The PDK used here is IHP SG13G2 with a modified .lib file: the timing, capacitance and power values were changed, while the .lef, .gds and wire RC files are unchanged. All results below are for the modified .lib, and differ from what the original PDK gives.

## src/rtl/pcs_pkg.sv

```systemverilog
// ---------------------------------------------------------------------------
// pcs_pkg
// Shared constants and types for the 64b/66b receive decoder: sync headers,
// block type fields, XGMII characters, 7-bit control codes, the decoded-block
// record and the state encodings of the decoder FSMs.
// Ports: none (package).
// ---------------------------------------------------------------------------
package pcs_pkg;

  localparam int NUM_LANES = 8;

  // Sync headers
  localparam logic [1:0] SYNC_DATA = 2'b01;
  localparam logic [1:0] SYNC_CTRL = 2'b10;

  // Block type field (first payload octet of a control block)
  localparam logic [7:0] BT_CTRL   = 8'h1E;
  localparam logic [7:0] BT_START0 = 8'h78;
  localparam logic [7:0] BT_START4 = 8'h33;
  localparam logic [7:0] BT_OS0    = 8'h4B;
  localparam logic [7:0] BT_TERM0  = 8'h87;
  localparam logic [7:0] BT_TERM1  = 8'h99;
  localparam logic [7:0] BT_TERM2  = 8'hAA;
  localparam logic [7:0] BT_TERM3  = 8'hB4;
  localparam logic [7:0] BT_TERM4  = 8'hCC;
  localparam logic [7:0] BT_TERM5  = 8'hD2;
  localparam logic [7:0] BT_TERM6  = 8'hE1;
  localparam logic [7:0] BT_TERM7  = 8'hFF;

  // XGMII characters
  localparam logic [7:0] XG_IDLE  = 8'h07;
  localparam logic [7:0] XG_START = 8'hFB;
  localparam logic [7:0] XG_TERM  = 8'hFD;
  localparam logic [7:0] XG_ERROR = 8'hFE;
  localparam logic [7:0] XG_SEQ   = 8'h9C;

  // 7-bit control codes carried inside control blocks
  localparam logic [6:0] CODE_IDLE  = 7'h00;
  localparam logic [6:0] CODE_ERROR = 7'h1E;

  typedef enum logic [2:0] {
    BLK_DATA    = 3'd0,
    BLK_START   = 3'd1,
    BLK_TERM    = 3'd2,
    BLK_CTRL    = 3'd3,
    BLK_INVALID = 3'd4
  } blk_kind_e;

  typedef struct packed {
    logic [63:0] lanes;
    logic [7:0]  ctrl;
    blk_kind_e   kind;
  } dec_blk_t;

  typedef enum logic {
    IN_W0 = 1'b0,
    IN_W1 = 1'b1
  } in_state_e;

  typedef enum logic {
    FR_IDLE     = 1'b0,
    FR_IN_FRAME = 1'b1
  } frame_state_e;

  // Map a 7-bit control code to its XGMII character; bit 8 flags a legal code.
  function automatic logic [8:0] code_to_char(input logic [6:0] code);
    logic [8:0] res;
    case (code)
      CODE_IDLE:  res = {1'b1, XG_IDLE};
      CODE_ERROR: res = {1'b1, XG_ERROR};
      default:    res = {1'b0, XG_ERROR};
    endcase
    return res;
  endfunction

endpackage

```

## src/rtl/pcs_64b66b_decoder_if.sv

```systemverilog
// ---------------------------------------------------------------------------
// pcs_64b66b_decoder_if
// Bundles the encoded-block input beats and the XGMII RX output beats.
//   i_rx_data_valid / i_rx_data / i_rx_sync_hdr : 66b block as two 32b beats
//   o_xgmii_valid / o_xgmii_rxd / o_xgmii_rxc   : decoded XGMII beats
//   o_decoding_err                              : pulse with beat 0 of an /E/ block
// master = block source (drives the i_* side), slave = the decoder.
// ---------------------------------------------------------------------------
interface pcs_64b66b_decoder_if #(
  parameter int DATA_WIDTH = 32,
  parameter int CTRL_WIDTH = 4,
  parameter int HDR_WIDTH  = 2
);
  logic                  i_rx_data_valid;
  logic [DATA_WIDTH-1:0] i_rx_data;
  logic [HDR_WIDTH-1:0]  i_rx_sync_hdr;
  logic                  o_xgmii_valid;
  logic [DATA_WIDTH-1:0] o_xgmii_rxd;
  logic [CTRL_WIDTH-1:0] o_xgmii_rxc;
  logic                  o_decoding_err;

  modport master (
    output i_rx_data_valid, i_rx_data, i_rx_sync_hdr,
    input  o_xgmii_valid, o_xgmii_rxd, o_xgmii_rxc, o_decoding_err
  );

  modport slave (
    input  i_rx_data_valid, i_rx_data, i_rx_sync_hdr,
    output o_xgmii_valid, o_xgmii_rxd, o_xgmii_rxc, o_decoding_err
  );
endinterface

```

## src/rtl/pcs_block_decode.sv

```systemverilog
// ---------------------------------------------------------------------------
// pcs_block_decode
// Purely combinational decode of one 66b block into 8 XGMII lanes.
//   sync_hdr : 2-bit sync header
//   payload  : 64-bit block payload, P[7:0] is the block type on control blocks
//   blk      : decoded lanes, per-lane control flags and block kind
// Any structural problem (bad header, unknown type, illegal code, non-zero
// O code) yields an all-/E/ block of kind BLK_INVALID.
// ---------------------------------------------------------------------------
module pcs_block_decode
  import pcs_pkg::*;
(
  input  logic [1:0]  sync_hdr,
  input  logic [63:0] payload,
  output dec_blk_t    blk
);

  logic [71:0] p_ext_s;     // zero-padded so lane selects never run off the top
  logic [7:0]  btype_s;
  logic        is_term_s;
  logic [2:0]  term_k_s;
  logic [63:0] lanes_s;
  logic [7:0]  ctrl_s;
  blk_kind_e   kind_s;
  logic        bad_s;
  logic [8:0]  map_s;

  assign p_ext_s = {8'h00, payload};
  assign btype_s = payload[7:0];

  // Identify terminate block types and the lane that carries /T/
  always_comb begin
    is_term_s = 1'b1;
    term_k_s  = 3'd0;
    case (btype_s)
      BT_TERM0: term_k_s = 3'd0;
      BT_TERM1: term_k_s = 3'd1;
      BT_TERM2: term_k_s = 3'd2;
      BT_TERM3: term_k_s = 3'd3;
      BT_TERM4: term_k_s = 3'd4;
      BT_TERM5: term_k_s = 3'd5;
      BT_TERM6: term_k_s = 3'd6;
      BT_TERM7: term_k_s = 3'd7;
      default: begin
        is_term_s = 1'b0;
        term_k_s  = 3'd0;
      end
    endcase
  end

  // Build lanes, control flags and kind for each block format
  always_comb begin
    lanes_s = {NUM_LANES{XG_ERROR}};
    ctrl_s  = 8'hFF;
    kind_s  = BLK_INVALID;
    bad_s   = 1'b0;
    map_s   = 9'h000;
    case (sync_hdr)
      SYNC_DATA: begin
        lanes_s = payload;
        ctrl_s  = 8'h00;
        kind_s  = BLK_DATA;
      end
      SYNC_CTRL: begin
        if (is_term_s) begin
          kind_s = BLK_TERM;
          // Codes after /T/ land at P[8+7i]: the pad bits between the last
          // data octet and the first code collapse the offset to that form.
          for (int i = 0; i < NUM_LANES; i++) begin
            if (i < int'(term_k_s)) begin
              lanes_s[8*i +: 8] = p_ext_s[8 + 8*i +: 8];
              ctrl_s[i]         = 1'b0;
            end else if (i == int'(term_k_s)) begin
              lanes_s[8*i +: 8] = XG_TERM;
              ctrl_s[i]         = 1'b1;
            end else begin
              map_s             = code_to_char(p_ext_s[8 + 7*i +: 7]);
              lanes_s[8*i +: 8] = map_s[7:0];
              ctrl_s[i]         = 1'b1;
              bad_s             = bad_s | ~map_s[8];
            end
          end
        end else begin
          case (btype_s)
            BT_CTRL: begin
              kind_s = BLK_CTRL;
              ctrl_s = 8'hFF;
              for (int i = 0; i < NUM_LANES; i++) begin
                map_s             = code_to_char(p_ext_s[8 + 7*i +: 7]);
                lanes_s[8*i +: 8] = map_s[7:0];
                bad_s             = bad_s | ~map_s[8];
              end
            end
            BT_START0: begin
              kind_s  = BLK_START;
              lanes_s = {payload[63:8], XG_START};
              ctrl_s  = 8'h01;
            end
            BT_START4: begin
              kind_s = BLK_START;
              ctrl_s = 8'h1F;
              for (int i = 0; i < 4; i++) begin
                map_s             = code_to_char(p_ext_s[8 + 7*i +: 7]);
                lanes_s[8*i +: 8] = map_s[7:0];
                bad_s             = bad_s | ~map_s[8];
              end
              lanes_s[39:32] = XG_START;
              lanes_s[63:40] = payload[63:40];
            end
            BT_OS0: begin
              kind_s        = BLK_CTRL;
              ctrl_s        = 8'hF1;
              lanes_s[7:0]  = XG_SEQ;
              lanes_s[31:8] = payload[31:8];
              bad_s         = (payload[35:32] != 4'h0);
              for (int i = 4; i < NUM_LANES; i++) begin
                map_s             = code_to_char(p_ext_s[36 + 7*(i-4) +: 7]);
                lanes_s[8*i +: 8] = map_s[7:0];
                bad_s             = bad_s | ~map_s[8];
              end
            end
            default: bad_s = 1'b1;
          endcase
        end
      end
      default: bad_s = 1'b1;
    endcase
  end

  assign blk.lanes = bad_s ? {NUM_LANES{XG_ERROR}} : lanes_s;
  assign blk.ctrl  = bad_s ? 8'hFF : ctrl_s;
  assign blk.kind  = bad_s ? BLK_INVALID : kind_s;

endmodule

```

## src/rtl/pcs_64b66b_decoder.sv

```systemverilog
// ---------------------------------------------------------------------------
// pcs_64b66b_decoder
// Reassembles 66b blocks from two 32b beats, decodes them, enforces frame
// sequencing and replays each block as two registered XGMII beats.
//   i_clk   : single clock
//   i_reset : synchronous, active-high reset
//   bus     : slave side of pcs_64b66b_decoder_if (input beats in, XGMII out)
// A block whose second beat arrives on cycle N is output on N+1 (lanes 0-3)
// and N+2 (lanes 4-7). A block cut short after its first beat is reported as
// one /E/ block.
// ---------------------------------------------------------------------------
module pcs_64b66b_decoder
  import pcs_pkg::*;
#(
  parameter int DATA_WIDTH = 32,
  parameter int CTRL_WIDTH = 4,
  parameter int HDR_WIDTH  = 2
) (
  input  logic                 i_clk,
  input  logic                 i_reset,
  pcs_64b66b_decoder_if.slave  bus
);

  localparam logic [DATA_WIDTH-1:0] RXD_IDLE = {(DATA_WIDTH/8){XG_IDLE}};
  localparam logic [CTRL_WIDTH-1:0] RXC_ALL  = {CTRL_WIDTH{1'b1}};

  in_state_e             in_state_r, in_state_nxt_s;
  frame_state_e          frame_r, frame_nxt_s;
  logic [DATA_WIDTH-1:0] word0_r;
  logic [HDR_WIDTH-1:0]  hdr_r;
  logic                  complete_s, abort_s, seq_err_s, emit_err_s;
  dec_blk_t              dec_blk_s;
  logic [63:0]           emit_lanes_s;
  logic [7:0]            emit_ctrl_s;

  logic                  valid_r, err_r, pend_r;
  logic [DATA_WIDTH-1:0] rxd_r, pend_rxd_r;
  logic [CTRL_WIDTH-1:0] rxc_r, pend_rxc_r;

  pcs_block_decode u_block_decode (
    .sync_hdr (hdr_r),
    .payload  ({bus.i_rx_data, word0_r}),
    .blk      (dec_blk_s)
  );

  // Input beat FSM: state register
  always_ff @(posedge i_clk) begin
    if (i_reset) begin
      in_state_r <= IN_W0;
    end else begin
      in_state_r <= in_state_nxt_s;
    end
  end

  // Input beat FSM: next state, block-complete and abort strobes
  always_comb begin
    in_state_nxt_s = in_state_r;
    complete_s     = 1'b0;
    abort_s        = 1'b0;
    case (in_state_r)
      IN_W0: begin
        if (bus.i_rx_data_valid) begin
          in_state_nxt_s = IN_W1;
        end else begin
          in_state_nxt_s = IN_W0;
        end
      end
      IN_W1: begin
        in_state_nxt_s = IN_W0;
        if (bus.i_rx_data_valid) begin
          complete_s = 1'b1;
        end else begin
          abort_s = 1'b1;
        end
      end
      default: in_state_nxt_s = IN_W0;
    endcase
  end

  // Capture the first beat and its sync header
  always_ff @(posedge i_clk) begin
    if (i_reset) begin
      word0_r <= '0;
      hdr_r   <= '0;
    end else if (in_state_r == IN_W0 && bus.i_rx_data_valid) begin
      word0_r <= bus.i_rx_data;
      hdr_r   <= bus.i_rx_sync_hdr;
    end else begin
      word0_r <= word0_r;
      hdr_r   <= hdr_r;
    end
  end

  // Frame sequencing check and next frame state
  always_comb begin
    seq_err_s   = 1'b0;
    frame_nxt_s = frame_r;
    if (complete_s) begin
      case (dec_blk_s.kind)
        BLK_DATA:  seq_err_s = (frame_r == FR_IDLE);
        BLK_START: seq_err_s = (frame_r == FR_IN_FRAME);
        BLK_CTRL:  seq_err_s = (frame_r == FR_IN_FRAME);
        default:   seq_err_s = 1'b0;
      endcase
    end else begin
      seq_err_s = 1'b0;
    end

    emit_err_s = abort_s | (complete_s & (seq_err_s | (dec_blk_s.kind == BLK_INVALID)));

    if (emit_err_s) begin
      frame_nxt_s = FR_IDLE;
    end else if (complete_s && dec_blk_s.kind == BLK_START) begin
      frame_nxt_s = FR_IN_FRAME;
    end else if (complete_s && dec_blk_s.kind == BLK_TERM) begin
      frame_nxt_s = FR_IDLE;
    end else begin
      frame_nxt_s = frame_r;
    end

    if (emit_err_s) begin
      emit_lanes_s = {NUM_LANES{XG_ERROR}};
      emit_ctrl_s  = 8'hFF;
    end else begin
      emit_lanes_s = dec_blk_s.lanes;
      emit_ctrl_s  = dec_blk_s.ctrl;
    end
  end

  // Frame state register
  always_ff @(posedge i_clk) begin
    if (i_reset) begin
      frame_r <= FR_IDLE;
    end else begin
      frame_r <= frame_nxt_s;
    end
  end

  // Output staging: beat 0 goes out directly, beat 1 is held for one cycle
  always_ff @(posedge i_clk) begin
    if (i_reset) begin
      valid_r    <= 1'b0;
      rxd_r      <= RXD_IDLE;
      rxc_r      <= RXC_ALL;
      err_r      <= 1'b0;
      pend_r     <= 1'b0;
      pend_rxd_r <= RXD_IDLE;
      pend_rxc_r <= RXC_ALL;
    end else if (complete_s || abort_s) begin
      valid_r    <= 1'b1;
      rxd_r      <= emit_lanes_s[DATA_WIDTH-1:0];
      rxc_r      <= emit_ctrl_s[CTRL_WIDTH-1:0];
      err_r      <= emit_err_s;
      pend_r     <= 1'b1;
      pend_rxd_r <= emit_lanes_s[2*DATA_WIDTH-1:DATA_WIDTH];
      pend_rxc_r <= emit_ctrl_s[2*CTRL_WIDTH-1:CTRL_WIDTH];
    end else if (pend_r) begin
      valid_r    <= 1'b1;
      rxd_r      <= pend_rxd_r;
      rxc_r      <= pend_rxc_r;
      err_r      <= 1'b0;
      pend_r     <= 1'b0;
      pend_rxd_r <= pend_rxd_r;
      pend_rxc_r <= pend_rxc_r;
    end else begin
      valid_r    <= 1'b0;
      rxd_r      <= RXD_IDLE;
      rxc_r      <= RXC_ALL;
      err_r      <= 1'b0;
      pend_r     <= 1'b0;
      pend_rxd_r <= pend_rxd_r;
      pend_rxc_r <= pend_rxc_r;
    end
  end

  assign bus.o_xgmii_valid  = valid_r;
  assign bus.o_xgmii_rxd    = rxd_r;
  assign bus.o_xgmii_rxc    = rxc_r;
  assign bus.o_decoding_err = err_r;

endmodule

```

## src/flat_wrapper.sv

```systemverilog
// flat-port wrapper written by rule: the top's interface ports become plain ports
module pcs_64b66b_decoder_flat import pcs_pkg::*;
#(
  parameter int DATA_WIDTH = 32,
  parameter int CTRL_WIDTH = 4,
  parameter int HDR_WIDTH  = 2
)
  (i_clk, i_reset, bus_i_rx_data_valid, bus_i_rx_data, bus_i_rx_sync_hdr, bus_o_xgmii_valid, bus_o_xgmii_rxd, bus_o_xgmii_rxc, bus_o_decoding_err);
  pcs_64b66b_decoder_if #(.DATA_WIDTH(DATA_WIDTH), .CTRL_WIDTH(CTRL_WIDTH), .HDR_WIDTH(HDR_WIDTH)) bus_i ();
  input  logic i_clk;
  input  logic i_reset;
  input wire logic [$bits(bus_i.i_rx_data_valid)-1:0] bus_i_rx_data_valid;
  input wire logic [$bits(bus_i.i_rx_data)-1:0] bus_i_rx_data;
  input wire logic [$bits(bus_i.i_rx_sync_hdr)-1:0] bus_i_rx_sync_hdr;
  output wire logic [$bits(bus_i.o_xgmii_valid)-1:0] bus_o_xgmii_valid;
  output wire logic [$bits(bus_i.o_xgmii_rxd)-1:0] bus_o_xgmii_rxd;
  output wire logic [$bits(bus_i.o_xgmii_rxc)-1:0] bus_o_xgmii_rxc;
  output wire logic [$bits(bus_i.o_decoding_err)-1:0] bus_o_decoding_err;
  assign bus_i.i_rx_data_valid = bus_i_rx_data_valid;
  assign bus_i.i_rx_data = bus_i_rx_data;
  assign bus_i.i_rx_sync_hdr = bus_i_rx_sync_hdr;
  assign bus_o_xgmii_valid = bus_i.o_xgmii_valid;
  assign bus_o_xgmii_rxd = bus_i.o_xgmii_rxd;
  assign bus_o_xgmii_rxc = bus_i.o_xgmii_rxc;
  assign bus_o_decoding_err = bus_i.o_decoding_err;
  pcs_64b66b_decoder #(.DATA_WIDTH(DATA_WIDTH), .CTRL_WIDTH(CTRL_WIDTH), .HDR_WIDTH(HDR_WIDTH)) u_core (.i_clk(i_clk), .i_reset(i_reset), .bus(bus_i));
endmodule
```

## config.mk

```make
export PLATFORM = ihp-sg13g2
export DESIGN_NAME = pcs_64b66b_decoder_flat
export DESIGN_NICKNAME = d
export VERILOG_FILES = /design/src/rtl/pcs_pkg.sv /design/src/rtl/pcs_64b66b_decoder_if.sv /design/src/rtl/pcs_block_decode.sv /design/src/rtl/pcs_64b66b_decoder.sv /design/src/flat_wrapper.sv
export SDC_FILE = /design/constraint.sdc
export NUM_CORES = 1
export LEC_CHECK = 0
export BUFFER_PORTS_ARGS = -buffer_cell sg13g2_buf_4
export CORE_MARGIN = 20
export CORE_UTILIZATION = 45
export CTS_CLUSTER_DIAMETER = 150
export DETAILED_ROUTE_END_ITERATION = 6
export GPL_TIMING_DRIVEN = 1
export LIB_FILES = /design/modified/sg13g2_stdcell_typ_1p20V_25C.lib
export SYNTH_ARGS = -nofsm -noshare
export SYNTH_HDL_FRONTEND = slang
export SYNTH_HIERARCHICAL = 1
export SYNTH_SLANG_ARGS = --single-unit
```

## constraint.sdc

```tcl
create_clock -name i_clk -period 3.75 [get_ports i_clk]
set_clock_uncertainty 0.1 [all_clocks]
set_input_delay 0 -clock i_clk [delete_from_list [all_inputs] [get_ports i_clk]]
set_output_delay 0 -clock i_clk [all_outputs]
set_load 0.02 [all_outputs]
```

## ihp-sg13g2_excerpts/config.mk

```make
# From ihp-sg13g2/config.mk (excerpt)
# The design's config.mk overrides what is set with ?=.
export DONT_USE_CELLS += \
sg13g2_lgcp_1 \
sg13g2_sighold \
sg13g2_slgcp_1 \
sg13g2_dfrbp_2
export IO_PLACER_V ?= Metal2
export IO_PLACER_H ?= Metal3
export MIN_ROUTING_LAYER    ?= Metal2
export MAX_ROUTING_LAYER    ?= Metal5
```

## ihp-sg13g2_excerpts/tech.lef

```lef
# From ihp-sg13g2/lef/sg13g2_tech.lef (excerpt)
LAYER Metal1
  TYPE ROUTING ;
  DIRECTION HORIZONTAL ;
  PITCH 0.42 ;
  WIDTH 0.16 ;
END Metal1
LAYER Metal2
  TYPE ROUTING ;
  DIRECTION VERTICAL ;
  PITCH 0.48 ;
  WIDTH 0.20 ;
END Metal2
LAYER Metal3
  TYPE ROUTING ;
  DIRECTION HORIZONTAL ;
  PITCH 0.42 ;
  WIDTH 0.20 ;
END Metal3
LAYER Metal4
  TYPE ROUTING ;
  DIRECTION VERTICAL ;
  PITCH 0.48 ;
  WIDTH 0.20 ;
END Metal4
LAYER Metal5
  TYPE ROUTING ;
  DIRECTION HORIZONTAL ;
  PITCH 0.42 ;
  WIDTH 0.20 ;
END Metal5
# From ihp-sg13g2/lef/sg13g2_stdcell.lef (excerpt)
SITE CoreSite
  CLASS CORE ;
  SIZE 0.48 BY 3.78 ;
END CoreSite
```

## ihp-sg13g2_excerpts/setRC.tcl

```tcl
# From ihp-sg13g2/setRC.tcl (excerpt)
# kohm/um and pF/um, for estimates until the routed wires are extracted.
set_layer_rc -layer Metal2 -resistance 2.53519E-03 -capacitance 1.69121E-04
set_layer_rc -layer Metal3 -resistance 1.54329E-03 -capacitance 1.82832E-04
set_layer_rc -layer Metal4 -resistance 6.31424E-04 -capacitance 1.66454E-04
set_layer_rc -layer Metal5 -resistance 6.84051E-04 -capacitance 8.57431E-05
set_wire_rc -signal -resistance 2.07259E-03 -capacitance 1.73072E-04
set_wire_rc -clock -resistance 2.48603E-03 -capacitance 1.44812E-04
```

## ihp-sg13g2_excerpts/modified/cells.lib

```liberty
/* modified .lib (not the original values) */
/* Excerpt of the modified library that the flow read. It holds, for a selection of cell families,
   the type with the most instances after synthesis of the first run. Some cells of the worst setup
   path after layout of the first run are included. Some of that path's arcs have their delay table,
   with only the index points near the path's slews and loads. Of an arc's conditions, only those
   that set its delay on the path are kept. Further tables are examples, with their first few index
   points only. Other cells, attributes and tables are omitted. */
/* /design/modified/sg13g2_stdcell_typ_1p20V_25C.lib (modified) */
library (sg13g2_stdcell_typ_1p20V_25C) {
  delay_model : table_lookup;
  capacitive_load_unit (1,pf);
  leakage_power_unit : "1pW";
  time_unit : "1ns";
  voltage_unit : "1V";
  nom_voltage : 1.2;
  power_lut_template (POWER_7x7ds1) {
    variable_1 : input_transition_time;
    variable_2 : total_output_net_capacitance;
  }
  lu_table_template (TIMING_DELAY_7x7ds1) {
    variable_1 : input_net_transition;
    variable_2 : total_output_net_capacitance;
  }
  power_lut_template (passive_POWER_7x1ds1) {
    variable_1 : input_transition_time;
  }
  cell (sg13g2_a21oi_1) {
    area : 9.072;
    cell_leakage_power : 95.0159;
    pin (Y) {
      direction : "output";
      function : "!((A1*A2)+B1)";
      internal_power () {
        related_pin : "B1";
        rise_power (POWER_7x7ds1) {
          index_1 ("0.0186, 0.0966, 0.174");
          index_2 ("0.001, 0.0234");
          values ( \
            "0.00196225, 0.00235377", \
            "0.00191024, 0.00213601", \
            "0.00204499, 0.00206903" \
          );
        }
      }
    }
    pin (A1) {
      direction : "input";
      capacitance : 0.00226044;
      rise_capacitance : 0.00223944;
      fall_capacitance : 0.00228144;
    }
    pin (A2) {
      direction : "input";
      capacitance : 0.00228712;
      rise_capacitance : 0.00232187;
      fall_capacitance : 0.00225237;
    }
    pin (B1) {
      direction : "input";
      capacitance : 0.00215872;
      rise_capacitance : 0.0022116;
      fall_capacitance : 0.00210584;
    }
  }
  cell (sg13g2_a22oi_1) {
    area : 10.8486;
    pin (Y) {
      direction : "output";
      function : "!((A1*A2)+(B1*B2))";
      timing () {
        related_pin : "A2";
        timing_sense : negative_unate;
        timing_type : combinational;
        when : "(A1 * B1)";
        cell_fall (TIMING_DELAY_7x7ds1) {
          index_1 ("0.0186, 0.0966, 0.174, 0.3294");
          index_2 ("0.001, 0.0234, 0.039");
          values ( \
            "0.0740249, 0.219329, 0.317561", \
            "0.120214, 0.276447, 0.375294", \
            "0.151637, 0.326416, 0.428879", \
            "0.196539, 0.409052, 0.523219" \
          );
        }
      }
    }
    pin (A1) {
      direction : "input";
      capacitance : 0.00232771;
      rise_capacitance : 0.00231043;
      fall_capacitance : 0.00234499;
    }
    pin (A2) {
      direction : "input";
      capacitance : 0.00232177;
      rise_capacitance : 0.0023603;
      fall_capacitance : 0.00228325;
    }
    pin (B1) {
      direction : "input";
      capacitance : 0.0022784;
      rise_capacitance : 0.00238129;
      fall_capacitance : 0.00217553;
    }
    pin (B2) {
      direction : "input";
      capacitance : 0.00226154;
      rise_capacitance : 0.00230909;
      fall_capacitance : 0.002214;
    }
  }
  cell (sg13g2_and2_1) {
    area : 9.072;
    cell_leakage_power : 115.592;
    pin (X) {
      direction : "output";
      function : "(A*B)";
    }
    pin (A) {
      direction : "input";
      capacitance : 0.0022883;
      rise_capacitance : 0.00228993;
      fall_capacitance : 0.00228667;
    }
    pin (B) {
      direction : "input";
      capacitance : 0.00228251;
      rise_capacitance : 0.00233055;
      fall_capacitance : 0.00223447;
    }
  }
  cell (sg13g2_and3_1) {
    area : 12.7008;
    pin (X) {
      direction : "output";
      function : "(A*B*C)";
      timing () {
        related_pin : "A";
        timing_sense : positive_unate;
        timing_type : combinational;
        cell_fall (TIMING_DELAY_7x7ds1) {
          index_1 ("0.0966, 0.174");
          index_2 ("0.001, 0.0234");
          values ( \
            "0.142569, 0.23032", \
            "0.175953, 0.266201" \
          );
        }
      }
    }
    pin (A) {
      direction : "input";
      capacitance : 0.00228215;
      rise_capacitance : 0.00227574;
      fall_capacitance : 0.00228855;
    }
    pin (B) {
      direction : "input";
      capacitance : 0.00226297;
      rise_capacitance : 0.00230088;
      fall_capacitance : 0.00222506;
    }
    pin (C) {
      direction : "input";
      capacitance : 0.00227023;
      rise_capacitance : 0.00231895;
      fall_capacitance : 0.00222151;
    }
  }
  cell (sg13g2_and4_2) {
    area : 16.3296;
    pin (X) {
      direction : "output";
      function : "(A*B*C*D)";
      timing () {
        related_pin : "A";
        timing_sense : positive_unate;
        timing_type : combinational;
        cell_rise (TIMING_DELAY_7x7ds1) {
          index_1 ("0.0186, 0.0966, 0.174");
          index_2 ("0.001, 0.0468");
          values ( \
            "0.213405, 0.362665", \
            "0.261339, 0.410926", \
            "0.303779, 0.454513" \
          );
        }
      }
    }
    pin (A) {
      direction : "input";
      capacitance : 0.0021363;
      rise_capacitance : 0.00212846;
      fall_capacitance : 0.00214416;
    }
    pin (B) {
      direction : "input";
      capacitance : 0.00224332;
      rise_capacitance : 0.00227855;
      fall_capacitance : 0.0022081;
    }
    pin (C) {
      direction : "input";
      capacitance : 0.00224135;
      rise_capacitance : 0.00228491;
      fall_capacitance : 0.00219779;
    }
    pin (D) {
      direction : "input";
      capacitance : 0.00224739;
      rise_capacitance : 0.00229942;
      fall_capacitance : 0.00219536;
    }
  }
  cell (sg13g2_buf_1) {
    area : 7.2576;
    cell_leakage_power : 104.801;
    pin (X) {
      direction : "output";
      function : "A";
      timing () {
        related_pin : "A";
        timing_sense : positive_unate;
        timing_type : combinational;
        cell_rise (TIMING_DELAY_7x7ds1) {
          index_1 ("0.0966, 0.174");
          index_2 ("0.001, 0.0234");
          values ( \
            "0.104548, 0.188027", \
            "0.130773, 0.215182" \
          );
        }
      }
    }
    pin (A) {
      direction : "input";
      capacitance : 0.00176544;
      rise_capacitance : 0.00178833;
      fall_capacitance : 0.00174256;
    }
  }
  cell (sg13g2_dfrbpq_1) {
    area : 48.9888;
    cell_leakage_power : 592.199;
    pin (Q) {
      direction : "output";
      function : "IQ";
      timing () {
        related_pin : "CLK";
        timing_sense : non_unate;
        timing_type : rising_edge;
        cell_rise (TIMING_DELAY_7x7ds1) {
          index_1 ("0.0186, 0.0966");
          index_2 ("0.001, 0.0234, 0.039");
          values ( \
            "0.181322, 0.257005, 0.307252", \
            "0.224904, 0.301254, 0.351635" \
          );
        }
      }
    }
    pin (CLK) {
      direction : "input";
      capacitance : 0.00216035;
      rise_capacitance : 0.00231609;
      fall_capacitance : 0.00197865;
      internal_power () {
        rise_power (passive_POWER_7x1ds1) {
          index_1 ("0.0186, 0.0966");
          values ( \
            "0.0114887, 0.0110869" \
          );
        }
      }
    }
    pin (D) {
      direction : "input";
      capacitance : 0.0011073;
      rise_capacitance : 0.00109943;
      fall_capacitance : 0.00111518;
    }
    pin (RESET_B) {
      direction : "input";
      capacitance : 0.00396759;
      rise_capacitance : 0.00397534;
      fall_capacitance : 0.00396114;
    }
    ff (IQ,IQN) {
      clear : "RESET_B'";
      clocked_on : "CLK";
      next_state : "D";
    }
  }
  cell (sg13g2_inv_1) {
    area : 5.4432;
    cell_leakage_power : 69.3035;
    pin (Y) {
      direction : "output";
      function : "!(A)";
      timing () {
        related_pin : "A";
        timing_sense : negative_unate;
        timing_type : combinational;
        cell_rise (TIMING_DELAY_7x7ds1) {
          index_1 ("0.0186, 0.0966");
          index_2 ("0.001, 0.0234, 0.039");
          values ( \
            "0.0230325, 0.0950845, 0.143513", \
            "0.0446134, 0.142664, 0.193023" \
          );
        }
      }
    }
    pin (A) {
      direction : "input";
      capacitance : 0.00240866;
      rise_capacitance : 0.00245213;
      fall_capacitance : 0.0023652;
    }
  }
  cell (sg13g2_mux2_1) {
    area : 18.144;
    cell_leakage_power : 224.168;
    pin (X) {
      direction : "output";
      function : "(!S*A0)+(S*A1)";
      timing () {
        related_pin : "A0";
        timing_sense : positive_unate;
        timing_type : combinational;
        cell_rise (TIMING_DELAY_7x7ds1) {
          index_1 ("0.0186, 0.0966");
          index_2 ("0.001, 0.0234, 0.039");
          values ( \
            "0.0707639, 0.134018, 0.173778", \
            "0.102573, 0.166126, 0.205972" \
          );
        }
      }
    }
    pin (A0) {
      direction : "input";
      capacitance : 0.00241908;
      rise_capacitance : 0.00245602;
      fall_capacitance : 0.00238213;
    }
    pin (A1) {
      direction : "input";
      capacitance : 0.00250961;
      rise_capacitance : 0.0025464;
      fall_capacitance : 0.00247282;
    }
    pin (S) {
      direction : "input";
      capacitance : 0.00439377;
      rise_capacitance : 0.00443403;
      fall_capacitance : 0.00435351;
    }
  }
  cell (sg13g2_nand2_1) {
    area : 7.2576;
    cell_leakage_power : 68.2463;
    pin (Y) {
      direction : "output";
      function : "!(A*B)";
      timing () {
        related_pin : "A";
        timing_sense : negative_unate;
        timing_type : combinational;
        cell_rise (TIMING_DELAY_7x7ds1) {
          index_1 ("0.0186, 0.0966");
          index_2 ("0.001, 0.0234");
          values ( \
            "0.0199918, 0.0764371", \
            "0.0384609, 0.113971" \
          );
        }
      }
    }
    pin (A) {
      direction : "input";
      capacitance : 0.00328996;
      rise_capacitance : 0.00333751;
      fall_capacitance : 0.00324241;
    }
    pin (B) {
      direction : "input";
      capacitance : 0.00339506;
      rise_capacitance : 0.00352947;
      fall_capacitance : 0.00326063;
    }
  }
  cell (sg13g2_nor2_1) {
    area : 7.2576;
    cell_leakage_power : 62.1926;
    pin (Y) {
      direction : "output";
      function : "!(A+B)";
    }
    pin (A) {
      direction : "input";
      capacitance : 0.0026758;
      rise_capacitance : 0.00265072;
      fall_capacitance : 0.00270088;
    }
    pin (B) {
      direction : "input";
      capacitance : 0.00256877;
      rise_capacitance : 0.00263364;
      fall_capacitance : 0.0025039;
    }
  }
  cell (sg13g2_nor2b_2) {
    area : 12.7008;
    pin (Y) {
      direction : "output";
      function : "!(A+!B_N)";
      timing () {
        related_pin : "B_N";
        timing_sense : positive_unate;
        timing_type : combinational;
        cell_rise (TIMING_DELAY_7x7ds1) {
          index_1 ("0.0186, 0.0966, 0.174");
          index_2 ("0.001, 0.0468");
          values ( \
            "0.131976, 0.35949", \
            "0.195861, 0.423573", \
            "0.238274, 0.467319" \
          );
        }
      }
    }
    pin (A) {
      direction : "input";
      capacitance : 0.00499105;
      rise_capacitance : 0.00512862;
      fall_capacitance : 0.00485349;
    }
    pin (B_N) {
      direction : "input";
      capacitance : 0.00235881;
      rise_capacitance : 0.00239802;
      fall_capacitance : 0.00231961;
    }
  }
  cell (sg13g2_o21ai_1) {
    area : 9.072;
    cell_leakage_power : 79.7832;
    pin (Y) {
      direction : "output";
      function : "!((A1+A2)*B1)";
      timing () {
        related_pin : "A1";
        timing_sense : negative_unate;
        timing_type : combinational;
        cell_rise (TIMING_DELAY_7x7ds1) {
          index_1 ("0.0186, 0.0966, 0.174");
          index_2 ("0.001, 0.0234");
          values ( \
            "0.104273, 0.348858", \
            "0.148743, 0.39941", \
            "0.177659, 0.442673" \
          );
        }
      }
      internal_power () {
        related_pin : "B1";
        rise_power (POWER_7x7ds1) {
          index_1 ("0.0186, 0.0966, 0.174");
          index_2 ("0.001, 0.0234");
          values ( \
            "0.00177792, 0.00231708", \
            "0.00161691, 0.00206929", \
            "0.00177258, 0.00191743" \
          );
        }
      }
    }
    pin (A1) {
      direction : "input";
      capacitance : 0.00323669;
      rise_capacitance : 0.00332561;
      fall_capacitance : 0.00314776;
    }
    pin (A2) {
      direction : "input";
      capacitance : 0.00320698;
      rise_capacitance : 0.00338644;
      fall_capacitance : 0.00302751;
    }
    pin (B1) {
      direction : "input";
      capacitance : 0.00308124;
      rise_capacitance : 0.00316764;
      fall_capacitance : 0.00299485;
    }
  }
  cell (sg13g2_or2_1) {
    area : 9.072;
    cell_leakage_power : 101.108;
    pin (X) {
      direction : "output";
      function : "(A+B)";
      timing () {
        related_pin : "A";
        timing_sense : positive_unate;
        timing_type : combinational;
        cell_rise (TIMING_DELAY_7x7ds1) {
          index_1 ("0.0186, 0.0966, 0.174, 0.3294");
          index_2 ("0.001, 0.0234, 0.039");
          values ( \
            "0.072713, 0.15782, 0.213848", \
            "0.120654, 0.206436, 0.262533", \
            "0.151571, 0.238475, 0.294519", \
            "0.196323, 0.285672, 0.341583" \
          );
        }
      }
    }
    pin (A) {
      direction : "input";
      capacitance : 0.002765;
      rise_capacitance : 0.00275442;
      fall_capacitance : 0.00277557;
    }
    pin (B) {
      direction : "input";
      capacitance : 0.00257277;
      rise_capacitance : 0.00263084;
      fall_capacitance : 0.0025147;
    }
  }
  cell (sg13g2_tiehi) {
    area : 7.2576;
    cell_leakage_power : 71.4213;
    pin (L_HI) {
      direction : "output";
      function : "1";
    }
  }
}
```

Results with the modified .lib:
Word level (Yosys, flattened, before mapping)

Cells that the tools add are included.

Flip-flop bits (word level): 111
Bits of input ports: 37
Output and inout port bits: 38
Word-level logic and storage cells: 297

Magnitude comparators: 7
Equal/unequal tests: 33
Multiplexer cells: 173
Bitwise operators: 51
Reductions and logical operators: 22

Operators with widths:

| kind               | number |
|---|---|
| $mux 9             | 79 |
| $pmux 64 s4        | 1 |
| $mux 64            | 3 |
| $mux 8             | 18 |
| $pmux 9 s2         | 8 |
| $pmux 64 s2        | 1 |
| $eq 8x8->1 const B | 8 |
| $mux 32            | 2 |
| $eq 7x5->1 const B | 8 |
| $logic_not 7->1    | 8 |
| $mux 1             | 48 |
| $not 1->1          | 27 |
| $pmux 8 s3         | 1 |
| $or 1x1->1         | 23 |
| $pmux 3 s7         | 1 |
| $eq 8x7->1 const B | 2 |
| $pmux 8 s2         | 1 |
| $eq 3x3->1 const A | 4 |
| $pmux 3 s2         | 2 |
| $reduce_or 2->1    | 5 |
| $lt 3x3->1 const A | 3 |
| $eq 8x5->1 const B | 1 |
| $eq 8x6->1 const B | 1 |
| $mux 4             | 2 |
| 19 further kinds   | 29 |

Logic depth before layout (Yosys ltp)

Gate-level depths: netlist of the first run.

Depth in word-level cells: 56
Mapped depth: 20
Depth with buffers taken out: 12

By module

The synthesis of the first run kept the hierarchy.

By module, submodules not included:

| module             | instances | cells each | area each (um^2) | seq. area each (um^2) |
|---|---|---|---|---|
| pcs_64b66b_decoder | 1         | 471        | 8515.0           | 5437.8 |
| pcs_block_decode   | 1         | 447        | 4309.2           | 0.0 |

Worst setup path before layout of the first run

Ideal clock, no wire load.

Path kind: register to register
Start point: register u_core.word0_r[7]
End point: register u_core.pend_rxd_r[20]
Setup time: 0.152 ns
Arrival: 2.879 ns
Required time: 3.498 ns
Path slack: 0.618 ns
Stages on the path, launching flop included: 20
Buffers on the path: 8
Clock period less this slack: 3.132 ns
Path through: dfrbpq_1 buf_8 nor2b_1 buf_2 and4_1 buf_2 or2_1 buf_2 nor4_2 nor4_2 a21oi_2 buf_4 buf_8 nor2b_1 nor2_1 mux2_1 nor3_2 buf_2 buf_8 a21oi_1

RTL lines:

| what                   | RTL line                  | text |
|---|---|---|
| start, declared        | pcs_64b66b_decoder.sv:29  | `logic [DATA_WIDTH-1:0] word0_r;` |
| start signal, assigned | pcs_64b66b_decoder.sv:86  | `word0_r <= bus.i_rx_data;` |
| start signal, assigned | pcs_64b66b_decoder.sv:89  | `word0_r <= word0_r;` |
| end signal, assigned   | pcs_64b66b_decoder.sv:155 | `pend_rxd_r <= emit_lanes_s[2*DATA_WIDTH-1:DATA_WIDTH];` |
| end signal, assigned   | pcs_64b66b_decoder.sv:163 | `pend_rxd_r <= pend_rxd_r;` |
| end signal, assigned   | pcs_64b66b_decoder.sv:171 | `pend_rxd_r <= pend_rxd_r;` |
| end, declared          | pcs_64b66b_decoder.sv:37  | `logic [DATA_WIDTH-1:0] rxd_r, pend_rxd_r;` |

Use of the excerpt's cells after synthesis of the first run

Cells by type:

| cell type        | number | area of all instances (um^2) |
|---|---|---|
| a21oi_1          | 120    | 1088.6 |
| dfrbpq_1         | 111    | 5437.8 |
| nand2_1          | 104    | 754.8 |
| a22oi_1          | 96     | 1041.5 |
| o21ai_1          | 93     | 843.7 |
| inv_1            | 79     | 430.0 |
| nor2_1           | 70     | 508.0 |
| buf_1            | 44     | 319.3 |
| and2_1           | 16     | 145.2 |
| or2_1            | 8      | 72.6 |
| nor2b_2          | 4      | 50.8 |
| mux2_1           | 2      | 36.3 |
| and3_1           | 2      | 25.4 |
| tiehi            | 1      | 7.3 |
| other types (22) | 168    | 2063.0 |
| all cells        | 918    | 12824.2 |

Cell delays on the worst setup path of the routed design of the first run

Extracted parasitics: loads include the wires, and delays are computed at the effective capacitance, not at the whole load.

Path kind: register to register
Clock arrival at the launching flip-flop: 0.3478 ns

Arc by arc:

| cell type | arc    | edge in and out | input wire delay (ns) | input slew (ns) | fanout | load (pF) | cell delay (ns) |
|---|---|---|---|---|---|---|---|
| dfrbpq_1  | CLK->Q | rise->rise      | 0.0000                | 0.0385          | 6      | 0.0273    | 0.2806 |
| nor2b_2   | B_N->Y | rise->rise      | 0.0004                | 0.1351          | 2      | 0.0090    | 0.2566 |
| buf_1     | A->X   | rise->rise      | 0.0001                | 0.1108          | 6      | 0.0225    | 0.1896 |
| and4_2    | A->X   | rise->rise      | 0.0003                | 0.1252          | 4      | 0.0201    | 0.3396 |
| or2_1     | A->X   | rise->rise      | 0.0002                | 0.1125          | 5      | 0.0216    | 0.2061 |
| nor4_2    | B->Y   | rise->fall      | 0.0002                | 0.1281          | 2      | 0.0126    | 0.1474 |
| nor4_2    | A->Y   | fall->rise      | 0.0002                | 0.1445          | 3      | 0.0122    | 0.3609 |
| a21oi_2   | A1->Y  | rise->fall      | 0.0001                | 0.2878          | 3      | 0.0101    | 0.1976 |
| buf_1     | A->X   | fall->fall      | 0.0001                | 0.1367          | 6      | 0.0248    | 0.1970 |
| buf_2     | A->X   | fall->fall      | 0.0002                | 0.1058          | 8      | 0.0389    | 0.1908 |
| buf_1     | A->X   | fall->fall      | 0.0015                | 0.0922          | 8      | 0.0318    | 0.2000 |
| and3_1    | A->X   | fall->fall      | 0.0005                | 0.1313          | 2      | 0.0082    | 0.1862 |
| a22oi_1   | B1->Y  | fall->rise      | 0.0001                | 0.0620          | 1      | 0.0079    | 0.1770 |
| a22oi_1   | A2->Y  | rise->fall      | 0.0001                | 0.1633          | 1      | 0.0049    | 0.1774 |
| a21oi_1   | A2->Y  | fall->rise      | 0.0000                | 0.1128          | 1      | 0.0024    | 0.1455 |

Arrival: 3.6040 ns
Required time: 3.8466 ns
Path slack: 0.2426 ns

Results with the modified .lib:
==> metrics.txt, run 1 <==
compound-gate portion of the synthesized area=0.2585; hold slack=0.2242 ns; wire length on Metal4=2201 microns; Crit. End Element=register; leading post-synthesis cells by cell area=dfrbpq_1 42%, a21oi_1 8.5%, a22oi_1 8.1%, o21ai_1 6.6%, nand2_1 5.9%; average vias per placed instance=6.289; combinational fraction of design power=0.091; proportion of synthesized area in mux cells=0.002830; largest family of logic cells by synthesized area=compound AO/OA/AOI/OAI gates; Syn-to-layout area delta=24.81%; syn_area_per_cell=13.97 sq um; flip-flop and latch count after synthesis=111; Setup violations, final=0; launching point of the worst reg2reg path=u_core/word0_r[4]; kind of start point of the critical path=register; post-synthesis cell area=12830 sq um; placement-stage cell area=14600 sq um; Yosys warnings=5; clock edge transition at the registers on the reported setup and hold paths=0.04 ns; R2R Path End=u_core/bus.o_xgmii_rxd[5]; final cell count without fillers=1188; post-synthesis xor/xnor area fraction=0; # DRC=0; final global-route overflow total=0; relative contribution of sequential cells to total power=0.590; Power Internal=2.440 mW; y dimension of the die=208.8 microns; Tot GR Track Use=0.09980; basic-gate share of the synthesized area counting and, or, nand and nor cells=0.2110; Final period util=0.9353; largest area contributor in the synthesized netlist=dfrbpq_1; Placed Cells=1128; Sink Count=111; final hold vios=0; static leakage=923.1 nW; Routed wire per std cell=28.05 microns; Horiz. Die Dim=208.8 microns; normalized max-slew margin=0.7620; Routability Congestion=0.5632; Tapcell Cnt=0; Cell Rows=43; Setup TNS=0 ns; maximum ir drop on the vdd rail=0.003707 V; Switching Share=0.1590; number of iterations in the first detailed-routing pass=5; aggregate routed wire length=33330 microns; CTS Buf Count=17; clk buf depth=2; run status=complete, but fails checks; register area share after synthesis=0.4240; H-tree levels=4; pin count of the biggest net entering global routing=17; share of final-layout standard cells stronger than drive strength 1=0.09933; detailed-placement wirelength estimate=26290 microns; worst min-delay path class=in2reg; worst reg-to-reg path cell count=14; max-fanout violation count=1; portion of synthesized cell area occupied by the leading cell type=0.4240; residual antenna-violating net count after detailed routing=0; port bufs=74; Metal3 WL post-DR=15600 microns; final antenna diode count=0; clock tree from TritonCTS=done; max-slew violations=0; global-route wire length before repair=49730 microns; fill cell count=1528; clock latency reported for the late side of the worst-skew pair=0.35 ns; routed via count=7471; post-synth cell types=36; Data arrival, critical path=3.60 ns; violation count after the first detailed-routing iteration=545; ys flop type=dfrbpq_1; endpoint of the most critical setup path=u_core/bus.o_xgmii_rxd[5]; total routed wire length on the Metal2 layer=15260 microns; classification of the worst setup path=reg2reg; Critical Path Source=u_core/word0_r[4]; measured slew at the worst slew-check pin=0.5968 ns; starting density of the core=0.4684; pre-CTS worst setup slack=0.1384 ns; clock root buffer=buf_8; via count of the first global-routing pass=7253; final setup margin=0.2426 ns; number of instances in the synthesized netlist=918; core area=27380 sq um; highest metal used=Metal5; Psw=0.4614 mW; die area=43610 sq um; maximum operating frequency=285.1 MHz; required time worst endpoint=3.85 ns; clock network fraction of design power=0.318; NumNets Final=1226; summed area of non-filler cells in the final layout=16010 sq um; maximum fanout count along the critical path=8; final critical-path required period=3.507 ns; unrepaired setup endpoints after global routing=no; register-to-register path setup slack=0.24 ns; number of max-cap violations=0; initial antenna violation count=0; failing checks=max-fanout violations; number of primary I/O pins=75; Power Dens Cells=181.3 nW/um^2
[Yosys cell counts, types with 5 or more instances]
library cell	number
and4_1	13
buf_4	5
buf_2	20
buf_1	44
and2_1	16
nor2_1	70
a21oi_1	120
nand3_1	11
buf_8	11
nor2b_1	15
a221oi_1	5
nand2b_1	14
nand2_1	104
or2_1	8
nor4_1	11
a22oi_1	96
dfrbpq_1	111
inv_1	79
o21ai_1	93
nor3_1	13
nand4_1	7
a21o_1	20
[critical path, stage by stage, from the launching register on]
cell and delay, ns:
dfrbpq_1 0.28, nor2b_2 0.26, buf_1 0.19, and4_2 0.34, or2_1 0.21, nor4_2 0.15, nor4_2 0.36, a21oi_2 0.20
buf_1 0.20, buf_2 0.19, buf_1 0.20, and3_1 0.19, a22oi_1 0.18, a22oi_1 0.18, a21oi_1 0.15
[layout make-up]
cell class | count | area, sq um | area share
repair buffers | 223 | 2491 | 0.1556
clock inverters | 1 | 5.443 | 0.0003400
multi-input cells | 644 | 6076 | 0.3795
clock buffers | 17 | 749.3 | 0.04680
inverters | 81 | 444.5 | 0.02777
flip-flops and latches | 111 | 5438 | 0.3396
tie cells | 111 | 805.6 | 0.05032
[kinds of logic (layout without fill, tap and decap cells)]
group                  Yosys count  count (layout)
AO/OA/AOI/OAI                  335             335
buffers and inverters          162             322
flip-flops                     111             111
multiplexers                     2               2
other                            1             111
AND/OR/NAND/NOR                307             307
[through the flow]
step,util,total power [mW]
floorplan,-,1.860
global placement,0.5332,1.962
detailed placement,0.5332,1.965
CTS,0.5822,2.912
global route,0.5846,2.986
finish,0.5846,2.902
[placed cells by master (no fill, tap or decap), types with 14 or more instances in the layout]
cell type	instances
buf_16	16
nand2_1	104
buf_4	74
a22oi_1	96
o21ai_1	93
a21o_1	20
dlygate4sd3_1	36
nand2b_1	14
buf_1	108
dfrbpq_1	111
nor2_1	70
tiehi	111
inv_1	80
and2_1	16
a21oi_1	120
[power by group through the flow]
stage          Sequential, mW  Combinational [mW]  Clock, mW
2_1_floorplan            1.73               0.134          0
3_3_place_gp             1.73               0.233          0
3_5_place_dp             1.73               0.235          0
4_1_cts                  1.71               0.259      0.940
5_1_grt                  1.72               0.291      0.978
6_report                 1.71               0.265      0.924
[sequential cells by signal (all words and copies together), names as in the netlist]
name and cells:
u_core/pend_r 1, u_core/bus.o_decoding_err 1, u_core/bus.o_xgmii_rxc 4, u_core/bus.o_xgmii_valid 1
u_core/in_state_r 1, u_core/word0_r 32, u_core/bus.o_xgmii_rxd 32, u_core/pend_rxd_r 32
u_core/hdr_r 2, u_core/frame_r 1, u_core/pend_rxc_r 4
[routing by layer]
layer | track usage | vias to the layer above
Metal1 | - | 3706
Metal2 | 0.2307 | 3392
Metal3 | 0.1705 | 343
Metal4 | 0.004631 | 30
Metal5 | 0 | -
[how the worst min path moves through the flow]
stage                               startpoint                         end  slack [ns]  cells past startpoint
after floorplan           bus_i_rx_sync_hdr[0]             u_core/hdr_r[0]        0.03                      2
after CTS                              i_reset  u_core/bus.o_xgmii_rxd[29]        0.22                      3
final                                  i_reset  u_core/bus.o_xgmii_rxd[29]        0.22                      3
after detailed placement  bus_i_rx_sync_hdr[1]             u_core/hdr_r[1]        0.12                      3
after global routing                   i_reset  u_core/bus.o_xgmii_rxd[30]        0.22                      3
after global placement    bus_i_rx_sync_hdr[1]             u_core/hdr_r[1]        0.11                      3
[repair_timing]
action,in CTS,in global routing
resized for setup,0,7
endpoints found under the setup margin,0,55
hold endpoints to repair,57,0
hold buffers,36,0
setup buffers,0,6
Note: power is estimated with default switching activity, not from simulation.
==> run 2, diff against run 1 <==
Settings changed: PLACE_DENSITY_LB_ADDON from default to 0.3.
Results with the modified .lib:
==> run 2 against run 1 <==
The flow still finishes with violations (max-fanout violations); non-clock buffer count fell by 7; maximum frequency fell by 2.5%; via count barely moved; setup slack got worse by 0.089 ns; global-route usage fell by 0.19 points; combinational power barely moved; sequential power barely moved.
==> metrics.txt, run 2 (synthesis gave the netlist of run 1 again) <==
final antenna diode count=0 (unchanged); final hold vios=0 (unchanged); GR Layer Usage Metal2=0.2255 (-0.005135); die area=43610 sq um (unchanged); final cell count without fillers=1181 (-0.59%); top library cells by usage in the layout, fill and taps aside=120 x a21oi_1, 111 x dfrbpq_1, 111 x tiehi; Syn-to-layout area delta=24.57%; NumNets Final=1219 (-0.57%); Horiz. Die Dim=208.8 microns (unchanged); max-slew violations=0 (unchanged); maximum fanout count along the critical path=8 (unchanged); worst min-delay path class=in2reg; CTS Buf Count=17 (unchanged); final critical-path required period=3.597 ns (+0.08947 ns); Routed wire per std cell=27.60 microns (-1.6%); clk buf depth=2 (unchanged); static leakage=922.3 nW (about the same); via count of the first global-routing pass=7299 (+0.63%); share of final-layout standard cells stronger than drive strength 1=0.09738 (-0.001951); failing checks=max-fanout violations; Power Dens Cells=181.2 nW/um^2 (about the same); core area=27380 sq um (unchanged); Placed Cells=1124 (-0.35%); clock latency reported for the late side of the worst-skew pair=0.36 ns (about the same); most frequent standard cell in the layout excluding fill and tap cells=a21oi_1; detailed-placement wirelength estimate=25710 microns (-2.2%); Hold Crit Depth=4 (+1); y dimension of the die=208.8 microns (unchanged); pre-CTS worst setup slack=0.2369 ns (+0.09852 ns); number of primary I/O pins=75 (unchanged); residual antenna-violating net count after detailed routing=0 (unchanged); number of iterations in the first detailed-routing pass=5 (unchanged); routed via count=7467 (-0.054%); R2R Path End=u_core/bus.o_xgmii_rxd[2]; Final period util=0.9592 (+0.02386); fraction of the core area covered by cells at the end of the flow=0.5835 (-0.001126); endpoint of the most critical setup path=u_core/bus.o_xgmii_rxd[2]; launching point of the worst reg2reg path=u_core/word0_r[1]; Crit. End Element=register; starting density of the core=0.4684 (unchanged); Setup violations, final=0 (unchanged); clock tree from TritonCTS=done; measured slew at the worst slew-check pin=0.6927 ns (+0.09585 ns); Tapcell Cnt=0 (unchanged); register-to-register path setup slack=0.17 ns (-0.07 ns); port bufs=74 (unchanged); maximum ir drop on the vdd rail=0.003955 V (+6.7%); fill cell count=1541 (+0.85%); kind of start point of the critical path=input port; maximum operating frequency=278.0 MHz (-2.5%); Cell Rows=43 (unchanged); Tot GR Track Use=0.09788 (-0.001916); pin count of the biggest net entering global routing=17 (unchanged); classification of the worst setup path=in2reg; run status=complete, but fails checks; Data arrival, critical path=3.69 ns (+0.09 ns); Sink Count=111 (unchanged); aggregate routed wire length=32590 microns (-2.2%); Critical Path Source=bus_i_rx_data[26]; global-route wire length before repair=48780 microns (-1.9%); final global-route overflow total=0 (unchanged); clock edge transition at the registers on the reported setup and hold paths=0.04 ns (about the same); clock root buffer=buf_8; violation count after the first detailed-routing iteration=682 (+25%); hold slack=0.2461 ns (+0.02183 ns); summed area of non-filler cells in the final layout=15980 sq um (-0.19%); most heavily used metal layer in global routing=Metal2; required time worst endpoint=3.84 ns (about the same); H-tree levels=4 (unchanged); number of max-cap violations=0 (unchanged); Metal4 track demand over resource=0.008357 (+0.003725); final setup margin=0.1531 ns (-0.08947 ns); Routability Congestion=0.5609 (-0.41%); placement-stage cell area=14570 sq um (-0.19%); startpoint of the lowest-slack hold path=bus_i_rx_sync_hdr[1]; normalized max-slew margin=0.7237 (-0.03823); worst reg-to-reg path cell count=14 (unchanged); average vias per placed instance=6.323 (+0.54%); Metal3 capacity usage during global routing=0.1635 (-0.006991); max-fanout violation count=1 (unchanged); # DRC=0 (unchanged); initial antenna violation count=0 (unchanged)
-- run 2: cell count changes in the layout (fill, tap and decap cells not counted), sizes merged --
cell	change
buf	-9
dlygate4sd3	+2
-- run 2: worst max-delay path, cell delays in order --
cell,delay (ns)
dlygate4sd3_1,0.45
buf_4,0.13
nor4_1,0.38
o21ai_1,0.37
or4_1,0.36
o21ai_1,0.19
a22oi_1,0.23
a21oi_2,0.17
nor2b_1,0.34
nor2_1,0.15
mux2_1,0.15
nor3_2,0.19
buf_1,0.25
buf_1,0.19
a22oi_1,0.14
-- run 2: final cells by class --
type / count / area, sq um / share of cell area
clock buffers: 17 / 749.3 / 0.04689
repair buffers: 216 / 2455 / 0.1536
flip-flops and latches: 111 / 5438 / 0.3403
multi-input cells: 644 / 6082 / 0.3806
clock inverters: 1 / 5.443 / 0.0003406
tie cells: 111 / 805.6 / 0.05041
inverters: 81 / 444.5 / 0.02782
-- run 2: through the flow --
stage	total power, mW	setup TNS, ns
final	2.896	0
after global placement	1.959	0
after CTS	2.909	0
after detailed placement	1.963	0
after global routing	2.984	-0.03728
after floorplan	1.860	0
-- run 2: worst min path at each step --
| stage | end | slack [ns] |
|---|---|---|
| detailed placement | u_core/hdr_r[0] | 0.12 |
| floorplan | u_core/hdr_r[0] | 0.03 |
| CTS | u_core/hdr_r[0] | 0.21 |
| global route | u_core/hdr_r[0] | 0.23 |
| global placement | u_core/hdr_r[0] | 0.12 |
| finish | u_core/hdr_r[1] | 0.25 |
-- run 2: metal layers --
layer | vias up | wire [microns]
Metal3 | 378 | 15010
Metal2 | 3366 | 14680
Metal4 | 32 | 2552
Metal1 | 3691 | -
Metal5 | - | 353
-- run 2: what timing repair did --
item / CTS / global route
setup buffers: 0 / 1
resized for setup: 0 / 5
hold endpoints to repair: 63 / 0
hold buffers: 38 / 0
setup endpoints to repair: 0 / 40
-- run 2: power by group --
part | switching, mW | internal [mW] | total, mW
logic | 0.152 | 0.115 | 0.267
registers | 0.0264 | 1.68 | 1.71
clock network | 0.276 | 0.641 | 0.918
==> run 3, diff against run 2 <==
Settings changed: GPL_TIMING_DRIVEN 1 to 0.
Results with the modified .lib:
==> run 3 against run 2 <==
The run ends with max-fanout violations, negative setup slack unresolved; sequential cell count unchanged; maximum frequency down 6.2%; final cell count up 10%; via count up 12%; clock power about the same; routed wire length up 17%; hold slack worse by 0.20 ns; clock-buffer cell count unchanged; die area unchanged; sequential share of layout area down 3.5 points.
==> metrics.txt, run 3 (synthesis gave the netlist of run 1 again) <==
clock latency reported for the late side of the worst-skew pair=0.36 ns (about the same); detailed-placement wirelength estimate=28450 microns (+11%); CTS Buf Count=17 (unchanged); global-route wire length before repair=55460 microns (+14%); aggregate routed wire length=38240 microns (+17%); measured slew at the worst slew-check pin=0.5622 ns (-0.1305 ns); die area=43610 sq um (unchanged); max-slew violations=0 (unchanged); initial antenna violation count=0 (unchanged); worst min-delay path class=in2reg; number of max-cap violations=0 (unchanged); number of primary I/O pins=75 (unchanged); Crit. End Element=register; Tapcell Cnt=0 (unchanged); wire length on Metal4=4094 microns (+60%); pin count of the biggest net entering global routing=17 (unchanged); # DRC=0 (unchanged); final global-route overflow total=0 (unchanged); violation count after the first detailed-routing iteration=679 (-0.44%); via count of the first global-routing pass=7746 (+6.1%); unrepaired setup endpoints after global routing=yes; Max stage delay on crit path=0.24 ns (-0.21 ns); maximum ir drop on the vdd rail=0.003841 V (-2.9%); required time worst endpoint=3.83 ns (about the same); pre-CTS worst setup slack=-1.471 ns (-1.708 ns); final antenna diode count=0 (unchanged); Cell Rows=43 (unchanged); most frequent standard cell in the layout excluding fill and tap cells=buf_1; residual antenna-violating net count after detailed routing=0 (unchanged); launching point of the worst reg2reg path=u_core/word0_r[6]; endpoint of the worst hold-timing path=u_core/pend_rxd_r[20]; clock edge transition at the registers on the reported setup and hold paths=0.04 ns (about the same); kind of start point of the critical path=register; routed via count=8336 (+12%); clock root buffer=buf_8; top library cells by usage in the layout, fill and taps aside=162 x buf_1, 111 x tiehi, 106 x dfrbpq_1; static leakage=827.9 nW (-10%); fill cell count=1379 (-11%); clock tree from TritonCTS=done; Routed wire per std cell=29.44 microns (+6.7%); Power Dens Cells=165.4 nW/um^2 (-8.7%); Hold Crit Depth=5 (+1); port bufs=73 (-1.4%); total routed wire length on the Metal2 layer=16740 microns (+14%); max-fanout violation count=1 (unchanged); Tot GR Track Use=0.1129 (+0.01506); Routability Congestion=0.5525 (-1.5%); Syn-to-layout area delta=39.05%; H-tree levels=4 (unchanged); final setup margin=-0.08575 ns (-0.2389 ns); Placed Cells=1160 (+3.2%); crit path max-delay cell type=dfrbpq_1; final hold vios=0 (unchanged); register-to-register path setup slack=-0.09 ns (-0.26 ns); NumNets Final=1337 (+9.7%); Metal3 WL post-DR=16720 microns (+11%); average vias per placed instance=6.417 (+1.5%); worst reg-to-reg path cell count=26 (+12); Horiz. Die Dim=208.8 microns (unchanged); Sink Count=111 (unchanged); startpoint of the lowest-slack hold path=bus_i_rx_data[20]; y dimension of the die=208.8 microns (unchanged); share of final-layout standard cells stronger than drive strength 1=0.1617 (+0.06429); starting density of the core=0.4684 (unchanged); Data arrival, critical path=3.92 ns (+0.23 ns); core area=27380 sq um (unchanged); Setup violations, final=57 (+57); maximum operating frequency=260.7 MHz (-6.2%); number of iterations in the first detailed-routing pass=5 (unchanged); clk buf depth=2 (unchanged); normalized max-slew margin=0.7758 (+0.05205); run status=complete, but fails checks; failing checks=max-fanout violations, negative setup slack; Final period util=1.023 (+0.06370); maximum fanout count along the critical path=8 (unchanged); classification of the worst setup path=reg2reg; final cell count without fillers=1299 (+10%); final critical-path required period=3.836 ns (+0.2389 ns); R2R Path End=u_core/pend_rxd_r[17]
run 3: cell count changes in the layout (fill, tap and decap cells not counted), sizes merged:
| cell | before | now |
|---|---|---|
| buf | 195 | 315 |
| dlygate4sd3 | 38 | 36 |
run 3: routing by layer:
metal,global-route usage,vias to the layer above,part of all wire
Metal5,0.003708,-,0.018
Metal1,-,3943,-
Metal2,0.2588,3708,0.44
Metal4,0.01581,74,0.11
Metal3,0.1829,611,0.44
run 3: final cells by class:
cell class              count  area (sq um)  share of cell area
tie cells                 111         805.6             0.04516
clock inverters             1         5.443           0.0003052
flip-flops and latches    111          5447              0.3054
clock buffers              17         749.3             0.04201
repair buffers            260          3168              0.1776
multi-input cells         644          6271              0.3515
inverters                  81         448.2             0.02512
plain buffers              74         943.5             0.05289
run 3: where the power goes:
group          internal, mW  total, mW  switching (mW)
sequential             1.69       1.71          0.0276
clock                 0.641      0.920           0.278
combinational         0.145      0.318           0.173
run 3: critical path: cells and delay by family, from the launching register on:
family	cells	cell delay [ns]
buffers and inverters	15	1.82
flip-flops	1	0.24
AO/OA/AOI/OAI	4	0.55
AND/OR/NAND/NOR	6	0.81
multiplexers	1	0.13
run 3: worst max-delay path by stage:
stage                                 start                          to  slack [ns]  cells past startpoint
after CTS                 u_core/word0_r[5]        u_core/pend_rxd_r[7]       0.001                     29
after global placement    u_core/word0_r[1]  u_core/bus.o_xgmii_rxd[13]      -0.006                     16
after global routing      u_core/word0_r[7]       u_core/pend_rxd_r[17]       -0.18                     25
after floorplan           u_core/word0_r[7]       u_core/pend_rxd_r[20]        0.62                     19
after detailed placement  u_core/word0_r[5]       u_core/pend_rxd_r[28]       -1.47                     25
final                     u_core/word0_r[6]       u_core/pend_rxd_r[17]       -0.09                     26
run 3: per-stage QoR:
step	setup TNS [ns]	cell area (sq um)	power, mW	hold slack (ns)	utilization
detailed placement	-86.35	15110	1.988	0.1202	0.5519
floorplan	0	13630	1.860	0.02928	-
global placement	-0.008893	14690	1.971	0.1146	0.5363
global route	-6.908	17840	3.032	0.04595	0.6514
CTS	0	17110	2.940	0.01074	0.6247
finish	-2.078	17840	2.951	0.04486	0.6514
run 3: what timing repair did:
item,CTS,global route
cloned,0,0
endpoints found under the setup margin,74,74
hold endpoints to repair,51,0
hold buffers,36,0
pin swaps,21,31
setup buffers,66,41
gates resized for setup,43,72
